Note: the PDK is modified. The flow below ran on IHP SG13G2 with a modified .lib file, in which the cells' delays, pin capacitances and power were randomly rescaled. The results are therefore not those of the original IHP SG13G2. The other PDK files (.lef, .gds, wire RC) are unchanged.

[src/rtl/serial_frame_pkg.sv]
// Shared types and constants for the serial frame receiver.
// Frame format: start bit, LSB-first data, parity bit, stop bit.
package serial_frame_pkg;

  typedef enum logic [1:0] {
    IDLE   = 2'd0,
    DATA   = 2'd1,
    PARITY = 2'd2,
    STOP   = 2'd3
  } state_e;

  localparam logic START_BIT = 1'b1;
  localparam logic STOP_BIT  = 1'b0;

  // High when the data parity plus the received parity bit disagree with the selected sense.
  function automatic logic parity_mismatch(input logic acc, input logic par_bit, input logic odd);
    return acc ^ par_bit ^ odd;
  endfunction

endpackage

[src/rtl/serial_frame_rx.sv]
// Receives start/data/parity/stop frames from a gated serial stream and
// presents each good word on a registered parallel output with status pulses.
module serial_frame_rx
  import serial_frame_pkg::*;
#(
  parameter int DATA_W     = 8,
  parameter bit PARITY_ODD = 1'b0
) (
  input  logic              clk,
  input  logic              clr,
  input  logic              serialIn,
  input  logic              bitEnable,
  output logic [DATA_W-1:0] dataOut,
  output logic              dataValid,
  output logic              parityError,
  output logic              frameError,
  output logic              busy
);

  localparam int CNT_W = $clog2(DATA_W);
  localparam logic [CNT_W-1:0] CNT_LAST = CNT_W'(DATA_W - 1);
  localparam logic [CNT_W-1:0] CNT_ONE  = CNT_W'(1);

  state_e              state_q, state_d;
  logic [CNT_W-1:0]    cnt_q, cnt_d;
  logic [DATA_W-1:0]   shift_q, shift_d;
  logic                par_q, par_d;
  logic                mism_q, mism_d;
  logic [DATA_W-1:0]   data_q, data_d;
  logic                valid_q, valid_d;
  logic                perr_q, perr_d;
  logic                ferr_q, ferr_d;
  logic                busy_q, busy_d;

  // Next-state and datapath; nothing advances on a stalled edge, pulses default low.
  always_comb begin
    state_d = state_q;
    cnt_d   = cnt_q;
    shift_d = shift_q;
    par_d   = par_q;
    mism_d  = mism_q;
    data_d  = data_q;
    valid_d = 1'b0;
    perr_d  = 1'b0;
    ferr_d  = 1'b0;
    if (bitEnable) begin
      case (state_q)
        IDLE: begin
          if (serialIn == START_BIT) begin
            state_d = DATA;
            cnt_d   = '0;
            par_d   = 1'b0;
            mism_d  = 1'b0;
          end else begin
            state_d = IDLE;
          end
        end
        DATA: begin
          shift_d[cnt_q] = serialIn;
          par_d          = par_q ^ serialIn;
          if (cnt_q == CNT_LAST) begin
            state_d = PARITY;
          end else begin
            cnt_d = cnt_q + CNT_ONE;
          end
        end
        PARITY: begin
          mism_d  = parity_mismatch(par_q, serialIn, PARITY_ODD);
          state_d = STOP;
        end
        STOP: begin
          if (serialIn == STOP_BIT) begin
            data_d  = shift_q;
            valid_d = 1'b1;
            perr_d  = mism_q;
          end else begin
            ferr_d = 1'b1;
          end
          state_d = IDLE;
        end
        default: begin
          state_d = IDLE;
        end
      endcase
    end else begin
      state_d = state_q;
    end
    busy_d = (state_d != IDLE);
  end

  // State and output registers with synchronous clear.
  always_ff @(posedge clk) begin
    if (clr) begin
      state_q <= IDLE;
      cnt_q   <= '0;
      shift_q <= '0;
      par_q   <= 1'b0;
      mism_q  <= 1'b0;
      data_q  <= '0;
      valid_q <= 1'b0;
      perr_q  <= 1'b0;
      ferr_q  <= 1'b0;
      busy_q  <= 1'b0;
    end else begin
      state_q <= state_d;
      cnt_q   <= cnt_d;
      shift_q <= shift_d;
      par_q   <= par_d;
      mism_q  <= mism_d;
      data_q  <= data_d;
      valid_q <= valid_d;
      perr_q  <= perr_d;
      ferr_q  <= ferr_d;
      busy_q  <= busy_d;
    end
  end

  assign dataOut     = data_q;
  assign dataValid   = valid_q;
  assign parityError = perr_q;
  assign frameError  = ferr_q;
  assign busy        = busy_q;

endmodule

[config.mk]
export PLATFORM = ihp-sg13g2
export DESIGN_NAME = serial_frame_rx
export DESIGN_NICKNAME = d
export VERILOG_FILES = /design/src/rtl/serial_frame_pkg.sv /design/src/rtl/serial_frame_rx.sv
export SDC_FILE = /design/constraint.sdc
export NUM_CORES = 1
export LEC_CHECK = 0
export BUFFER_PORTS_ARGS = -buffer_cell sg13g2_buf_2
export CAP_MARGIN = 10
export CORE_UTILIZATION = 40
export CTS_CLUSTER_DIAMETER = 150
export DETAILED_ROUTE_END_ITERATION = 10
export LIB_FILES = /design/modified/sg13g2_stdcell_typ_1p20V_25C.lib
export PLACE_DENSITY = 0.68
export SETUP_SLACK_MARGIN = 0.5
export SYNTH_ARGS = -nofsm -noshare
export SYNTH_HDL_FRONTEND = slang
export SYNTH_SLANG_ARGS = --single-unit
[constraint.sdc]
create_clock -name clk -period 1.7 [get_ports clk]
set_clock_uncertainty 0.05 [all_clocks]
set_input_delay 0.085 -clock clk [delete_from_list [all_inputs] [get_ports clk]]
set_output_delay 0.085 -clock clk [all_outputs]
set_load 0.005 [all_outputs]
[ihp-sg13g2_excerpts/config.mk]
# Some lines of ihp-sg13g2/config.mk
# The design's config.mk overrides what is set with ?=.
export DONT_USE_CELLS += \
sg13g2_lgcp_1 \
sg13g2_sighold \
sg13g2_slgcp_1 \
sg13g2_dfrbp_2
export MIN_ROUTING_LAYER    ?= Metal2
export MAX_ROUTING_LAYER    ?= Metal5
[ihp-sg13g2_excerpts/tech.lef]
# Some lines of ihp-sg13g2/lef/sg13g2_tech.lef
LAYER Metal1
  TYPE ROUTING ;
  DIRECTION HORIZONTAL ;
  PITCH 0.42 ;
  WIDTH 0.16 ;
END Metal1
LAYER Metal2
  TYPE ROUTING ;
  DIRECTION VERTICAL ;
  PITCH 0.48 ;
  WIDTH 0.20 ;
END Metal2
LAYER Metal3
  TYPE ROUTING ;
  DIRECTION HORIZONTAL ;
  PITCH 0.42 ;
  WIDTH 0.20 ;
END Metal3
LAYER Metal4
  TYPE ROUTING ;
  DIRECTION VERTICAL ;
  PITCH 0.48 ;
  WIDTH 0.20 ;
END Metal4
LAYER Metal5
  TYPE ROUTING ;
  DIRECTION HORIZONTAL ;
  PITCH 0.42 ;
  WIDTH 0.20 ;
END Metal5
# Some lines of ihp-sg13g2/lef/sg13g2_stdcell.lef
SITE CoreSite
  CLASS CORE ;
  SIZE 0.48 BY 3.78 ;
END CoreSite
[ihp-sg13g2_excerpts/setRC.tcl]
# Some lines of ihp-sg13g2/setRC.tcl
# Resistance in kohm and capacitance in pF, per um of wire. Final timing uses extracted values instead.
set_layer_rc -layer Metal2 -resistance 2.53519E-03 -capacitance 1.69121E-04
set_layer_rc -layer Metal3 -resistance 1.54329E-03 -capacitance 1.82832E-04
set_layer_rc -layer Metal4 -resistance 6.31424E-04 -capacitance 1.66454E-04
set_layer_rc -layer Metal5 -resistance 6.84051E-04 -capacitance 8.57431E-05
set_wire_rc -signal -resistance 2.07259E-03 -capacitance 1.73072E-04
set_wire_rc -clock -resistance 2.48603E-03 -capacitance 1.44812E-04
[ihp-sg13g2_excerpts/modified/cells.lib]
/* modified .lib (not the original values) */
/* An excerpt, not the whole library; the values are the modified ones that the flow read. Cells:
   for some kinds of gate, the type with the most instances after synthesis of run 1. Some cells of
   the worst setup path after layout of run 1 are included. Some of that path's arcs have their
   delay table, with only the index points near the path's slews and loads. Where several tables fit
   an arc's edges, the slowest sets its delay; tables that set no delay on this path are left out.
   Further tables are examples, with their first few index points only. Everything else is left out.
   */
/* /design/modified/sg13g2_stdcell_typ_1p20V_25C.lib (modified) */
library (sg13g2_stdcell_typ_1p20V_25C) {
  delay_model : table_lookup;
  capacitive_load_unit (1,pf);
  leakage_power_unit : "1pW";
  time_unit : "1ns";
  voltage_unit : "1V";
  input_threshold_pct_fall : 50;
  input_threshold_pct_rise : 50;
  nom_voltage : 1.2;
  output_threshold_pct_fall : 50;
  output_threshold_pct_rise : 50;
  slew_lower_threshold_pct_fall : 20;
  slew_lower_threshold_pct_rise : 20;
  slew_upper_threshold_pct_fall : 80;
  slew_upper_threshold_pct_rise : 80;
  power_lut_template (POWER_7x7ds1) {
    variable_1 : input_transition_time;
    variable_2 : total_output_net_capacitance;
  }
  lu_table_template (TIMING_DELAY_7x7ds1) {
    variable_1 : input_net_transition;
    variable_2 : total_output_net_capacitance;
  }
  power_lut_template (passive_POWER_7x1ds1) {
    variable_1 : input_transition_time;
  }
  cell (sg13g2_a21oi_1) {
    area : 9.072;
    cell_leakage_power : 137.372;
    pin (Y) {
      direction : "output";
      function : "!((A1*A2)+B1)";
      timing () {
        related_pin : "A1";
        timing_sense : negative_unate;
        timing_type : combinational;
        cell_rise (TIMING_DELAY_7x7ds1) {
          index_1 ("0.0186, 0.0966");
          index_2 ("0.001, 0.0234, 0.039");
          values ( \
            "0.0422192, 0.160833, 0.241862", \
            "0.065383, 0.190046, 0.271457" \
          );
        }
      }
      internal_power () {
        related_pin : "B1";
        rise_power (POWER_7x7ds1) {
          index_1 ("0.0186, 0.0966");
          index_2 ("0.001, 0.0234, 0.039");
          values ( \
            "0.00317488, 0.00380834, 0.0037499", \
            "0.00309073, 0.00345601, 0.00352401" \
          );
        }
      }
    }
    pin (A1) {
      direction : "input";
      capacitance : 0.00232072;
    }
    pin (A2) {
      direction : "input";
      capacitance : 0.00234811;
    }
    pin (B1) {
      direction : "input";
      capacitance : 0.00221628;
    }
  }
  cell (sg13g2_and4_1) {
    area : 14.5152;
    cell_leakage_power : 276.474;
    pin (X) {
      direction : "output";
      function : "(A*B*C*D)";
      timing () {
        related_pin : "A";
        timing_sense : positive_unate;
        timing_type : combinational;
        cell_rise (TIMING_DELAY_7x7ds1) {
          index_1 ("0.0186, 0.0966");
          index_2 ("0.001, 0.0234");
          values ( \
            "0.0910264, 0.15732", \
            "0.115088, 0.18193" \
          );
        }
      }
    }
    pin (A) {
      direction : "input";
      capacitance : 0.00215649;
    }
    pin (B) {
      direction : "input";
      capacitance : 0.00227117;
    }
    pin (C) {
      direction : "input";
      capacitance : 0.00226698;
    }
    pin (D) {
      direction : "input";
      capacitance : 0.00227423;
    }
  }
  cell (sg13g2_buf_1) {
    area : 7.2576;
    cell_leakage_power : 207.396;
    pin (X) {
      direction : "output";
      function : "A";
      timing () {
        related_pin : "A";
        timing_sense : positive_unate;
        timing_type : combinational;
        cell_rise (TIMING_DELAY_7x7ds1) {
          index_1 ("0.0186, 0.0966");
          index_2 ("0.001, 0.0234");
          values ( \
            "0.0407547, 0.0945583", \
            "0.0680389, 0.122367" \
          );
        }
      }
    }
    pin (A) {
      direction : "input";
      capacitance : 0.00194652;
    }
  }
  cell (sg13g2_dfrbpq_1) {
    area : 48.9888;
    cell_leakage_power : 1133.35;
    pin (Q) {
      direction : "output";
      function : "IQ";
      timing () {
        related_pin : "CLK";
        timing_sense : non_unate;
        timing_type : rising_edge;
        cell_rise (TIMING_DELAY_7x7ds1) {
          index_1 ("0.0186, 0.0966");
          index_2 ("0.001, 0.0234, 0.039");
          values ( \
            "0.126613, 0.17946, 0.214546", \
            "0.157045, 0.210359, 0.245539" \
          );
        }
      }
    }
    pin (CLK) {
      direction : "input";
      capacitance : 0.00204956;
      internal_power () {
        rise_power (passive_POWER_7x1ds1) {
          index_1 ("0.0186, 0.0966");
          values ( \
            "0.0127038, 0.0122596" \
          );
        }
      }
    }
    pin (D) {
      direction : "input";
      capacitance : 0.00105052;
    }
    pin (RESET_B) {
      direction : "input";
      capacitance : 0.00376413;
    }
    ff (IQ,IQN) {
      clear : "RESET_B'";
      clocked_on : "CLK";
      next_state : "D";
    }
  }
  cell (sg13g2_inv_1) {
    area : 5.4432;
    cell_leakage_power : 101.435;
    pin (Y) {
      direction : "output";
      function : "!(A)";
      timing () {
        related_pin : "A";
        timing_sense : negative_unate;
        timing_type : combinational;
        cell_rise (TIMING_DELAY_7x7ds1) {
          index_1 ("0.0186, 0.0966");
          index_2 ("0.001, 0.0234");
          values ( \
            "0.0205647, 0.0848969", \
            "0.0398334, 0.127379" \
          );
        }
      }
    }
    pin (A) {
      direction : "input";
      capacitance : 0.00240866;
    }
  }
  cell (sg13g2_mux2_1) {
    area : 18.144;
    cell_leakage_power : 480.361;
    pin (X) {
      direction : "output";
      function : "(!S*A0)+(S*A1)";
      timing () {
        related_pin : "S";
        timing_sense : negative_unate;
        timing_type : combinational;
        when : "(A0 * !A1)";
        cell_fall (TIMING_DELAY_7x7ds1) {
          index_1 ("0.0186, 0.0966, 0.174, 0.3294");
          index_2 ("0.001, 0.0234");
          values ( \
            "0.149696, 0.221059", \
            "0.185751, 0.257037", \
            "0.208727, 0.279885", \
            "0.241685, 0.312944" \
          );
        }
      }
    }
    pin (A0) {
      direction : "input";
      capacitance : 0.00219663;
    }
    pin (A1) {
      direction : "input";
      capacitance : 0.00227884;
    }
    pin (S) {
      direction : "input";
      capacitance : 0.00398974;
    }
  }
  cell (sg13g2_nand2_1) {
    area : 7.2576;
    cell_leakage_power : 167.366;
    pin (Y) {
      direction : "output";
      function : "!(A*B)";
      internal_power () {
        related_pin : "B";
        rise_power (POWER_7x7ds1) {
          index_1 ("0.0186, 0.0966, 0.174");
          index_2 ("0.001, 0.0234");
          values ( \
            "0.00274295, 0.00295042", \
            "0.00252844, 0.002759", \
            "0.00269203, 0.00267228" \
          );
        }
      }
    }
    pin (A) {
      direction : "input";
      capacitance : 0.00210673;
    }
    pin (B) {
      direction : "input";
      capacitance : 0.00217403;
    }
  }
  cell (sg13g2_nand3b_1) {
    area : 12.7008;
    pin (Y) {
      direction : "output";
      function : "!(!A_N*B*C)";
      timing () {
        related_pin : "C";
        timing_sense : negative_unate;
        timing_type : combinational;
        cell_fall (TIMING_DELAY_7x7ds1) {
          index_1 ("0.0186, 0.0966, 0.174");
          index_2 ("0.001, 0.0234, 0.039");
          values ( \
            "0.0620417, 0.2022, 0.298212", \
            "0.0877784, 0.23376, 0.330286", \
            "0.104988, 0.260619, 0.358402" \
          );
        }
      }
    }
    pin (A_N) {
      direction : "input";
      capacitance : 0.00162247;
    }
    pin (B) {
      direction : "input";
      capacitance : 0.00217036;
    }
    pin (C) {
      direction : "input";
      capacitance : 0.00218258;
    }
  }
  cell (sg13g2_nor2_1) {
    area : 7.2576;
    cell_leakage_power : 203.992;
    pin (Y) {
      direction : "output";
      function : "!(A+B)";
    }
    pin (A) {
      direction : "input";
      capacitance : 0.00288865;
    }
    pin (B) {
      direction : "input";
      capacitance : 0.00277311;
    }
  }
  cell (sg13g2_nor3_1) {
    area : 9.072;
    pin (Y) {
      direction : "output";
      function : "!(A+B+C)";
      timing () {
        related_pin : "C";
        timing_sense : negative_unate;
        timing_type : combinational;
        cell_rise (TIMING_DELAY_7x7ds1) {
          index_1 ("0.0186, 0.0966, 0.174");
          index_2 ("0.001, 0.0234, 0.039");
          values ( \
            "0.0560694, 0.261021, 0.400367", \
            "0.0815266, 0.291026, 0.430919", \
            "0.0983257, 0.32196, 0.461534" \
          );
        }
      }
    }
    pin (A) {
      direction : "input";
      capacitance : 0.00286043;
    }
    pin (B) {
      direction : "input";
      capacitance : 0.00287115;
    }
    pin (C) {
      direction : "input";
      capacitance : 0.00275382;
    }
  }
  cell (sg13g2_o21ai_1) {
    area : 9.072;
    cell_leakage_power : 191.226;
    pin (Y) {
      direction : "output";
      function : "!((A1+A2)*B1)";
      timing () {
        related_pin : "A1";
        timing_sense : negative_unate;
        timing_type : combinational;
        cell_rise (TIMING_DELAY_7x7ds1) {
          index_1 ("0.0186, 0.0966");
          index_2 ("0.001, 0.0234, 0.039");
          values ( \
            "0.0447838, 0.14983, 0.221759", \
            "0.0638834, 0.171541, 0.24366" \
          );
        }
      }
    }
    pin (A1) {
      direction : "input";
      capacitance : 0.00316926;
    }
    pin (A2) {
      direction : "input";
      capacitance : 0.00314016;
    }
    pin (B1) {
      direction : "input";
      capacitance : 0.00301705;
    }
  }
  cell (sg13g2_or2_1) {
    area : 9.072;
    pin (X) {
      direction : "output";
      function : "(A+B)";
      timing () {
        related_pin : "B";
        timing_sense : positive_unate;
        timing_type : combinational;
        cell_fall (TIMING_DELAY_7x7ds1) {
          index_1 ("0.0966, 0.174");
          index_2 ("0.001, 0.0234");
          values ( \
            "0.132134, 0.205656", \
            "0.157522, 0.23274" \
          );
        }
      }
    }
    pin (A) {
      direction : "input";
      capacitance : 0.00165406;
    }
    pin (B) {
      direction : "input";
      capacitance : 0.00153907;
    }
  }
  cell (sg13g2_or4_1) {
    area : 14.5152;
    cell_leakage_power : 253.182;
    pin (X) {
      direction : "output";
      function : "(A+B+C+D)";
    }
    pin (A) {
      direction : "input";
      capacitance : 0.00173386;
    }
    pin (B) {
      direction : "input";
      capacitance : 0.00167309;
    }
    pin (C) {
      direction : "input";
      capacitance : 0.00165114;
    }
    pin (D) {
      direction : "input";
      capacitance : 0.00159613;
    }
  }
  cell (sg13g2_tiehi) {
    area : 7.2576;
    cell_leakage_power : 116.713;
    pin (L_HI) {
      direction : "output";
      function : "1";
    }
  }
}
# results with the modified .lib
Yosys cells after proc, flatten, opt, wreduce, memory -nomap -nowiden
Index checks and enable logic that the tools add are counted.

word-level totals
  output and inout port bits = 12
  RAM bits = 0
  memories = 0
  bits in read-only memories = 0
  bits of input ports = 4
  register bits after elaboration = 27
  bits in latches = 0

cells by class
  shift operators = 0
  divide/modulo/power cells = 0
  multipliers = 0
  reductions and logical operators = 11
  add/subtract/negate cells = 1
  bitwise operators = 4
  mux-type cells = 16
  equal/unequal tests = 6
  $lt $le $gt $ge = 2

operator list
  operator                                                                number
  8-bit bitwise mux                                                       1
  2-bit one-hot mux with 4 select lines                                   1
  1-bit two-way mux                                                       6
  3-bit two-way mux                                                       2
  3-bit one-hot mux with 2 select lines                                   1
  3-bit AND reduction                                                     2
  2-bit nonzero test                                                      3
  2-bit equality test (second input constant)                             2
  3-bit by 4-bit < comparator with 1-bit output (second input constant)   1
  2-bit two-way mux                                                       2
  2-bit != test (second input constant)                                   2
  1-bit one-hot mux with 2 select lines                                   2
  2-bit AND reduction                                                     2
  4-bit AND reduction                                                     1
  3-bit by 1-bit adder with 3-bit output (second input constant)          1
  1-bit demux with 3-bit select                                           1
  3-bit equality test (second input constant)                             1
  3-bit by 1-bit >= comparator with 1-bit output (second input constant)  1
  1-bit inverter                                                          3
  3-bit OR reduction                                                      1
  2-bit by 1-bit equality test with 1-bit output (second input constant)  1
  2-bit zero test                                                         1
  1-bit logical AND                                                       1
  1-bit XOR                                                               1

Longest topological paths before layout
Gate-level depths: netlist of run 1.

  depth after elaboration = 5
  gate-level depth with buffers = 6

Worst setup path after synthesis of run 1
OpenSTA, ideal clock, no wires.

  path kind = reg-to-reg
  from = reg state_q[0]
  to = reg shift_q[1]
  arrival = 0.768 ns
  path slack = 0.783 ns
  buffers on the path = 1
  stages on the path, launching flop included = 6
  library setup time = 0.099 ns
  cell sequence = dfrbpq_1 > buf_8 > nand3b_1 > or2_1 > nor3_1 > mux2_1

on the way
  word-level cells in the longest chain between the ends = 2

ends and longest elaborated chain
  element                                         RTL line                RTL
  from (decl)                                     serial_frame_rx.sv:24   state_e state_q, state_d;
  from (signal assigned)                          serial_frame_rx.sv:105  state_q <= state_d;
  2-bit by 1-bit equality test with 1-bit output  serial_frame_rx.sv:47   case (state_q)
  2-bit AND reduction (no line)                   --
  to (signal assigned)                            serial_frame_rx.sv:107  shift_q <= shift_d;
  to (decl)                                       serial_frame_rx.sv:26   logic [DATA_W-1:0] shift_q, shift_d;

No other way between the ends.
A chain may end at the register's enable or synchronous reset.

Final worst setup path of run 1
Same ends and word-level chain as after synthesis.

The excerpt's cells in the synthesized netlist of run 1
cells by type
  library cell                   number  total area (um2)
  dfrbpq_1                       27      1322.7
  nand2_1                        20      145.2
  a21oi_1                        15      136.1
  nor2_1                         10      72.6
  mux2_1                         7       127.0
  o21ai_1                        7       63.5
  buf_1                          7       50.8
  inv_1                          7       38.1
  nor3_1                         6       54.4
  and4_1                         2       29.0
  or4_1                          1       14.5
  nand3b_1                       1       12.7
  or2_1                          1       9.1
  tiehi                          1       7.3
  types not in the excerpt (11)  27      281.2
  all cells                      139     2364.1

Worst setup path after layout of run 1, arc by arc
Loads are pin plus wire capacitance. Wire resistance can move a delay away from a plain table lookup.

launch
  path kind = reg-to-reg
  launch clock arrival = 0.1491 ns

arcs
  library cell  timing arc  edges         wire delay to the input (ns)  input transition (ns)  load capacitance (pF)  arc delay (ns)
  dfrbpq_1      CLK -> Q    rise -> rise  0.0000                        0.0333                 0.0141                 0.1632
  buf_1         A -> X      rise -> rise  0.0001                        0.0532                 0.0178                 0.0934
  nand3b_1      C -> Y      rise -> fall  0.0000                        0.0659                 0.0156                 0.1711
  or2_1         B -> X      fall -> fall  0.0001                        0.1552                 0.0104                 0.1828
  nor3_1        C -> Y      fall -> rise  0.0001                        0.0572                 0.0054                 0.1093
  mux2_1        S -> X      rise -> fall  0.0000                        0.1099                 0.0016                 0.1918

end of the path
  arrival = 1.0610 ns
  data required time = 1.7073 ns
  path slack = 0.6464 ns

# results with the modified .lib
==> flow_metrics.tcl, run 1 <==
set metrics [dict create \
    final_cells 186 \
    yosysUniqueCellTypes 25 \
    drc 0 \
    grt_pass1_wl_um 5740 \
    maxCapViolCount 0 \
    rsz0062_at_grt "false" \
    pre_cts_slack_ps 641 \
    hpwl_um 2580 \
    tightest_slew_ps 264 \
    post-route-period-util 0.620 \
    crit_chain "buf_1 -> nand3b_1 -> or2_1 -> nor3_1 -> mux2_1" \
    diodes 0 \
    slowest_delay_ps 190 \
    fillCellCount 310 \
    clkTransAtPathRegs_ps 30 \
    finalWorstSetupSlack_ps 646 \
    cts_sinks 27 \
    ir_drop_uv 4640 \
    fp.coreArea_sq_um 5480 \
    p_total_mw 1.26 \
    ant_nets 0 \
    synth_cells 139 \
    drt-vias-per-instance 5.18 \
    status "completed" \
    gp_congestion 0.436 \
    critPathLaunchType "register" \
    drt-total-wl_um 3230 \
    root_buffer "buf_4" \
    total_leakage_power_nw 365 \
    path_class "reg2reg" \
    grt_overflow_total 0 \
    crit_family "simple AND/OR/NAND/NOR gates" \
    htreeDepth 2 \
    required_ps 1710 \
    wl_per_cell_um 17.4 \
    fin_hold_ws_ps 10.9 \
    max_freq_mhz 949 \
    drv_fanout 0 \
    numCtsBuffers 5 \
    io_pins 16 \
    layout-drive-gt1-share 0.113 \
    wl_metal2_um 1950 \
    p_per_area_nw_per_um2 459 \
    seq_area_frac_synth 0.559 \
    synth_top_area_frac 0.559 \
    initial_utilization 0.431 \
    die_y_um 112 \
    dr_wl_metal3_um 1260 \
    num_vias 963 \
    cts_setup_buffers 0 \
    finalHoldViolCount 0 \
    antenna_found_initial 0 \
    relSlewSlack 0.895 \
    hold_buffers 0 \
    metal4_length_um 28 \
    area_growth_pct 16.5 \
    track_usage 0.0415 \
    cp_slowest_cell "mux2_1" \
    fin_crit_ps 1050 \
    drtPass1Iterations 4 \
    post_cts_resized 0 \
    numPortBuffers 15 \
    grt_max_degree 9 \
    synth_warnings 1 \
    setup_viol 0 \
    yosys_register_bits 27 \
    crit_buf_inv 1 \
    layout.nets 191 \
    rows 19 \
    tritoncts "done" \
    crit_fanout 6 \
    die_width_um 112 \
    nWellTaps 0 \
    grt_pass1_vias 993 \
    synth_area_leaders "dfrbpq_1 (56%), nand2_1 (6.1%), a21oi_1 (5.8%)" \
    clock_latency_ps 150 \
    placedCellCount 180 \
    yosys.area.top_type "dfrbpq_1" \
    maxSlewViolCount 0 \
    drt_iter0_markers 53 \
    fin_tns_setup_ps 0 \
    die_area_sq_um 12500 \
    hold_path_class "in2reg" \
    clk_path_buf_depth 2 \
    avgSynthCellArea_sq_um 17.0 \
    endpoint_kind "register" \
    cp_data_arrival_time_ps 1060 \
    synth_area_sq_um 2360 \
]
state kept, by name (all words and copies together) (netlist names), 2 cells and up:
name / count
cnt_q: 3
dataOut: 8
shift_q: 8
state_q: 2
final timing paths:
| check | start | to | slack (ps) | cells past startpoint |
|---|---|---|---|---|
| max | state_q[0] | shift_q[1] | 650 | 5 |
| min | clr | cnt_q[2] | 10 | 2 |
| max reg2reg | state_q[0] | shift_q[1] | 650 | 5 |
| min reg2reg | mism_q | parityError | 180 | 1 |
layout by cell type, fill, tap and decap left out, drive strengths merged, types with 2 or more instances in the layout:
cell type / netlist / routed
nor3: 6 / 6
nand2b: 3 / 3
tiehi: 1 / 27
mux2: 7 / 7
nor2b: 9 / 9
dfrbpq: 27 / 27
buf: 8 / 29
a21oi: 15 / 15
and4: 2 / 2
nand3: 5 / 5
nand2: 20 / 20
o21ai: 7 / 7
nor4: 3 / 3
inv: 7 / 7
nor2: 10 / 10
worst reg2reg max path, stage delays in order, from the launching register on:
cell	delay [ps]
dfrbpq_1	160
buf_1	90
nand3b_1	170
or2_1	180
nor3_1	110
mux2_1	190
layout make-up:
| type | count | area, sq um | share of cell area |
|---|---|---|---|
| Timing Repair Buffer | 23 | 194 | 0.0705 |
| Multi-Input combinational cell | 96 | 922 | 0.335 |
| Tie cell | 27 | 196 | 0.0711 |
| Inverter | 7 | 38.1 | 0.0138 |
| Clock buffer | 6 | 81.6 | 0.0296 |
| Sequential cell | 27 | 1320 | 0.480 |
where the power goes:
part / internal, mW / total (mW) / switching, mW
Clock: 0.121 / 0.225 / 0.104
Combinational: 0.0145 / 0.0396 / 0.0251
Sequential: 0.997 / 1.00 / 0.00276
Total: 1.13 / 1.26 / 0.132
cells in the mapped netlist (all sizes together):
cell type and instances:
a22oi 1, dfrbpq 27, mux2 7, inv 7, buf 8, nor3 6
nor2b 9, nand3b 1, nor2 10, and3 1, nand2 20, nand4 1
a21o 1, nand2b 3, nand3 5, and2 1, a221oi 1, and4 2
tiehi 1, o21ai 7, or2 1, a21oi 15, nor4 3, or4 1
kinds of logic after synthesis:
| logic type | after synthesis | share of synthesized area |
|---|---|---|
| other cells | 1 | 0.00307 |
| buf+inv | 15 | 0.0476 |
| mux | 7 | 0.0537 |
| flops | 27 | 0.559 |
| simple gates | 64 | 0.236 |
| compound gates | 25 | 0.101 |
through the flow:
step,util,cell area [sq um]
after global routing,0.502,2750
after detailed placement,0.488,2670
after CTS,0.502,2750
final,0.502,2750
after floorplan,-,2550
after global placement,0.488,2670
per-layer routing:
metal | GRT usage | part of all wire | vias to the layer above
Metal4 | 0 | 0.0087 | 0
Metal3 | 0.0614 | 0.39 | 9
Metal2 | 0.111 | 0.60 | 393
Metal5 | 0 | 0 | -
Metal1 | - | - | 561
Power figures use the tool's default switching activity.
==> inputs of run 2 (changes only) <==
ABC_AREA = 1   (was not set)
PLACE_DENSITY = 0.7   (was 0.68)
clock period = 0.95 ns   (was 1.7 ns; I/O delays follow)
# results with the modified .lib
==> run 2 against run 1 <==
  * The flow now finishes with violations (hold timing)
  * Synthesized cell count up 5.8%
  * Global-route usage grew 0.76 points
  * Non-clock buffer count grew 32
  * Power rose by 89%
  * Critical path type unchanged
==> flow_metrics.tcl, run 2 <==
set metrics [dict create \
    drt_iter0_markers 78 \
    hold_path_end "par_q" \
    status "complete, but fails checks" \
    synth_cells 147 \
    hold_start "clr" \
    tritoncts "done" \
    drv_fanout 0 \
    grt_overflow_total 0 \
    tightest_slew_ps 155 \
    pre_cts_slack_ps 103 \
    clock_latency_ps 150 \
    crit_buf_inv 1 \
    grt_pass1_wl_um 6780 \
    initial_utilization 0.428 \
    reg2reg_slack_ps 120 \
    maxCapViolCount 0 \
    die_y_um 111 \
    die_area_sq_um 12400 \
    root_buffer "buf_4" \
    antenna_found_initial 0 \
    synth_top_area_frac 0.567 \
    endpoint_kind "register" \
    post-route-period-util 0.872 \
    crit_family "simple AND/OR/NAND/NOR gates" \
    cp_common_cell "nor2_2" \
    nWellTaps 0 \
    yosysUniqueCellTypes 22 \
    min_path_cells 2 \
    slowest_delay_ps 160 \
    die_width_um 111 \
    rsz0062_at_grt "true" \
    synth_area_leaders "dfrbpq_1 (57%), o21ai_1 (9.7%), nor2_1 (5.0%)" \
    numPortBuffers 15 \
    numCtsBuffers 5 \
    relSlewSlack 0.938 \
    drtPass1Iterations 4 \
    cp_data_arrival_time_ps 830 \
    rr_worst_depth 6 \
    fp.coreArea_sq_um 5450 \
    p_total_mw 2.38 \
    fin_crit_ps 828 \
    seq_area_frac_synth 0.567 \
    rows 19 \
    synth_area_sq_um 2330 \
    drc 0 \
    crit_chain "nand2_2 -> nor2_2 -> buf_8 -> nand3_1 -> and2_1 -> nor2_2" \
    cts_sinks 27 \
    worstReg2RegEnd "shift_q[0]" \
    violations "hold timing" \
    hpwl_um 2780 \
    num_vias 1179 \
    ant_nets 0 \
    synth_common_cells "dfrbpq_1 (27), o21ai_1 (25), inv_1 (20)" \
    drt-vias-per-instance 5.10 \
    drt-total-wl_um 4360 \
    area_growth_pct 37.2 \
    mostFrequentLayoutCells "buf_1 (30), tiehi (27), o21ai_1 (25)" \
    wl_per_cell_um 18.9 \
    total_leakage_power_nw 323 \
    yosys.area.top_type "dfrbpq_1" \
    max_freq_mhz 1210 \
    io_pins 16 \
    setup_viol 0 \
    avgSynthCellArea_sq_um 15.9 \
    gp_congestion 0.448 \
    clkTransAtPathRegs_ps 40 \
    final_cells 231 \
    track_usage 0.0491 \
    synth_ff_type "dfrbpq_1" \
    layout.nets 234 \
    fin_tns_setup_ps 0 \
    r2r_start "state_q[0]" \
    diodes 0 \
    path_class "reg2reg" \
    yosys_register_bits 27 \
    finalWorstSetupSlack_ps 122 \
    fillCellCount 282 \
    crit_fanout 7 \
    htreeDepth 2 \
    yosysMostFrequentCell "dfrbpq_1" \
    ir_drop_uv 4830 \
    finalHoldViolCount 4 \
    cp_slowest_cell "dfrbpq_2" \
    placedCellCount 192 \
    fin_hold_ws_ps -11.6 \
    required_ps 950 \
    clk_path_buf_depth 2 \
    layout-drive-gt1-share 0.307 \
    layout_commonest_cell "buf_1" \
    p_per_area_nw_per_um2 745 \
    synth_warnings 1 \
    critPathLaunchType "register" \
    hold_path_class "in2reg" \
    maxSlewViolCount 0 \
    grt_max_degree 9 \
    grt_pass1_vias 1164 \
]
run 2: worst max path at each step:
stage | startpoint | slack, ps | end | depth (start not counted)
detailed placement | state_q[0] | 100 | dataOut[4] | 8
global route | state_q[0] | 80 | shift_q[0] | 6
global placement | state_q[0] | 150 | dataOut[4] | 8
floorplan | state_q[0] | 190 | dataOut[5] | 7
finish | state_q[0] | 120 | shift_q[0] | 6
CTS | state_q[0] | 180 | shift_q[4] | 6
run 2: kinds of logic (layout without fill, tap and decap cells):
kind of cell           after synthesis  count (layout)  share of synthesized area
flip-flops                          27              27                      0.567
other                                1              27                    0.00311
AND/OR/NAND/NOR                     54              54                      0.194
buffers and inverters               26              84                     0.0770
AO/OA/AOI/OAI                       38              38                      0.152
XOR/XNOR                             1               1                    0.00622
run 2: repair_timing:
| item | in CTS | in global routing |
|---|---|---|
| pin swaps | 21 | 21 |
| endpoints found under the hold margin | 5 | 5 |
| setup buffers | 19 | 12 |
| setup endpoints to repair | 39 | 39 |
| gates cloned | 0 | 0 |
| gates resized for setup | 24 | 16 |
run 2: per-layer routing:
| metal | routed length (um) | GRT usage | up-vias |
|---|---|---|---|
| Metal5 | 0 | 0 | - |
| Metal4 | 148 | 0 | 0 |
| Metal3 | 1540 | 0.0602 | 31 |
| Metal2 | 2670 | 0.148 | 511 |
| Metal1 | - | - | 637 |
run 2: area by class of cell:
| cell class | count | area (sq um) | area share |
|---|---|---|---|
| tie cells | 27 | 196 | 0.0612 |
| repair buffers | 55 | 535 | 0.167 |
| multi-input cells | 93 | 922 | 0.288 |
| inverters | 21 | 125 | 0.0391 |
| flip-flops and latches | 27 | 1330 | 0.415 |
| clock buffers | 8 | 96.2 | 0.0300 |
run 2: metrics by stage:
step | utilization | hold slack [ps] | cell area [sq um]
2_1_floorplan | - | 40.6 | 2540
3_5_place_dp | 0.492 | 132 | 2680
4_1_cts | 0.556 | -19.4 | 3030
6_report | 0.588 | -11.6 | 3200
5_1_grt | 0.588 | -13.4 | 3200
3_3_place_gp | 0.492 | 127 | 2680
run 2: report_power, final:
part	internal, mW	total [mW]	switching [mW]
combinational	0.0646	0.144	0.0797
sequential	1.79	1.80	0.00643
clock	0.240	0.443	0.203
total	2.10	2.38	0.289
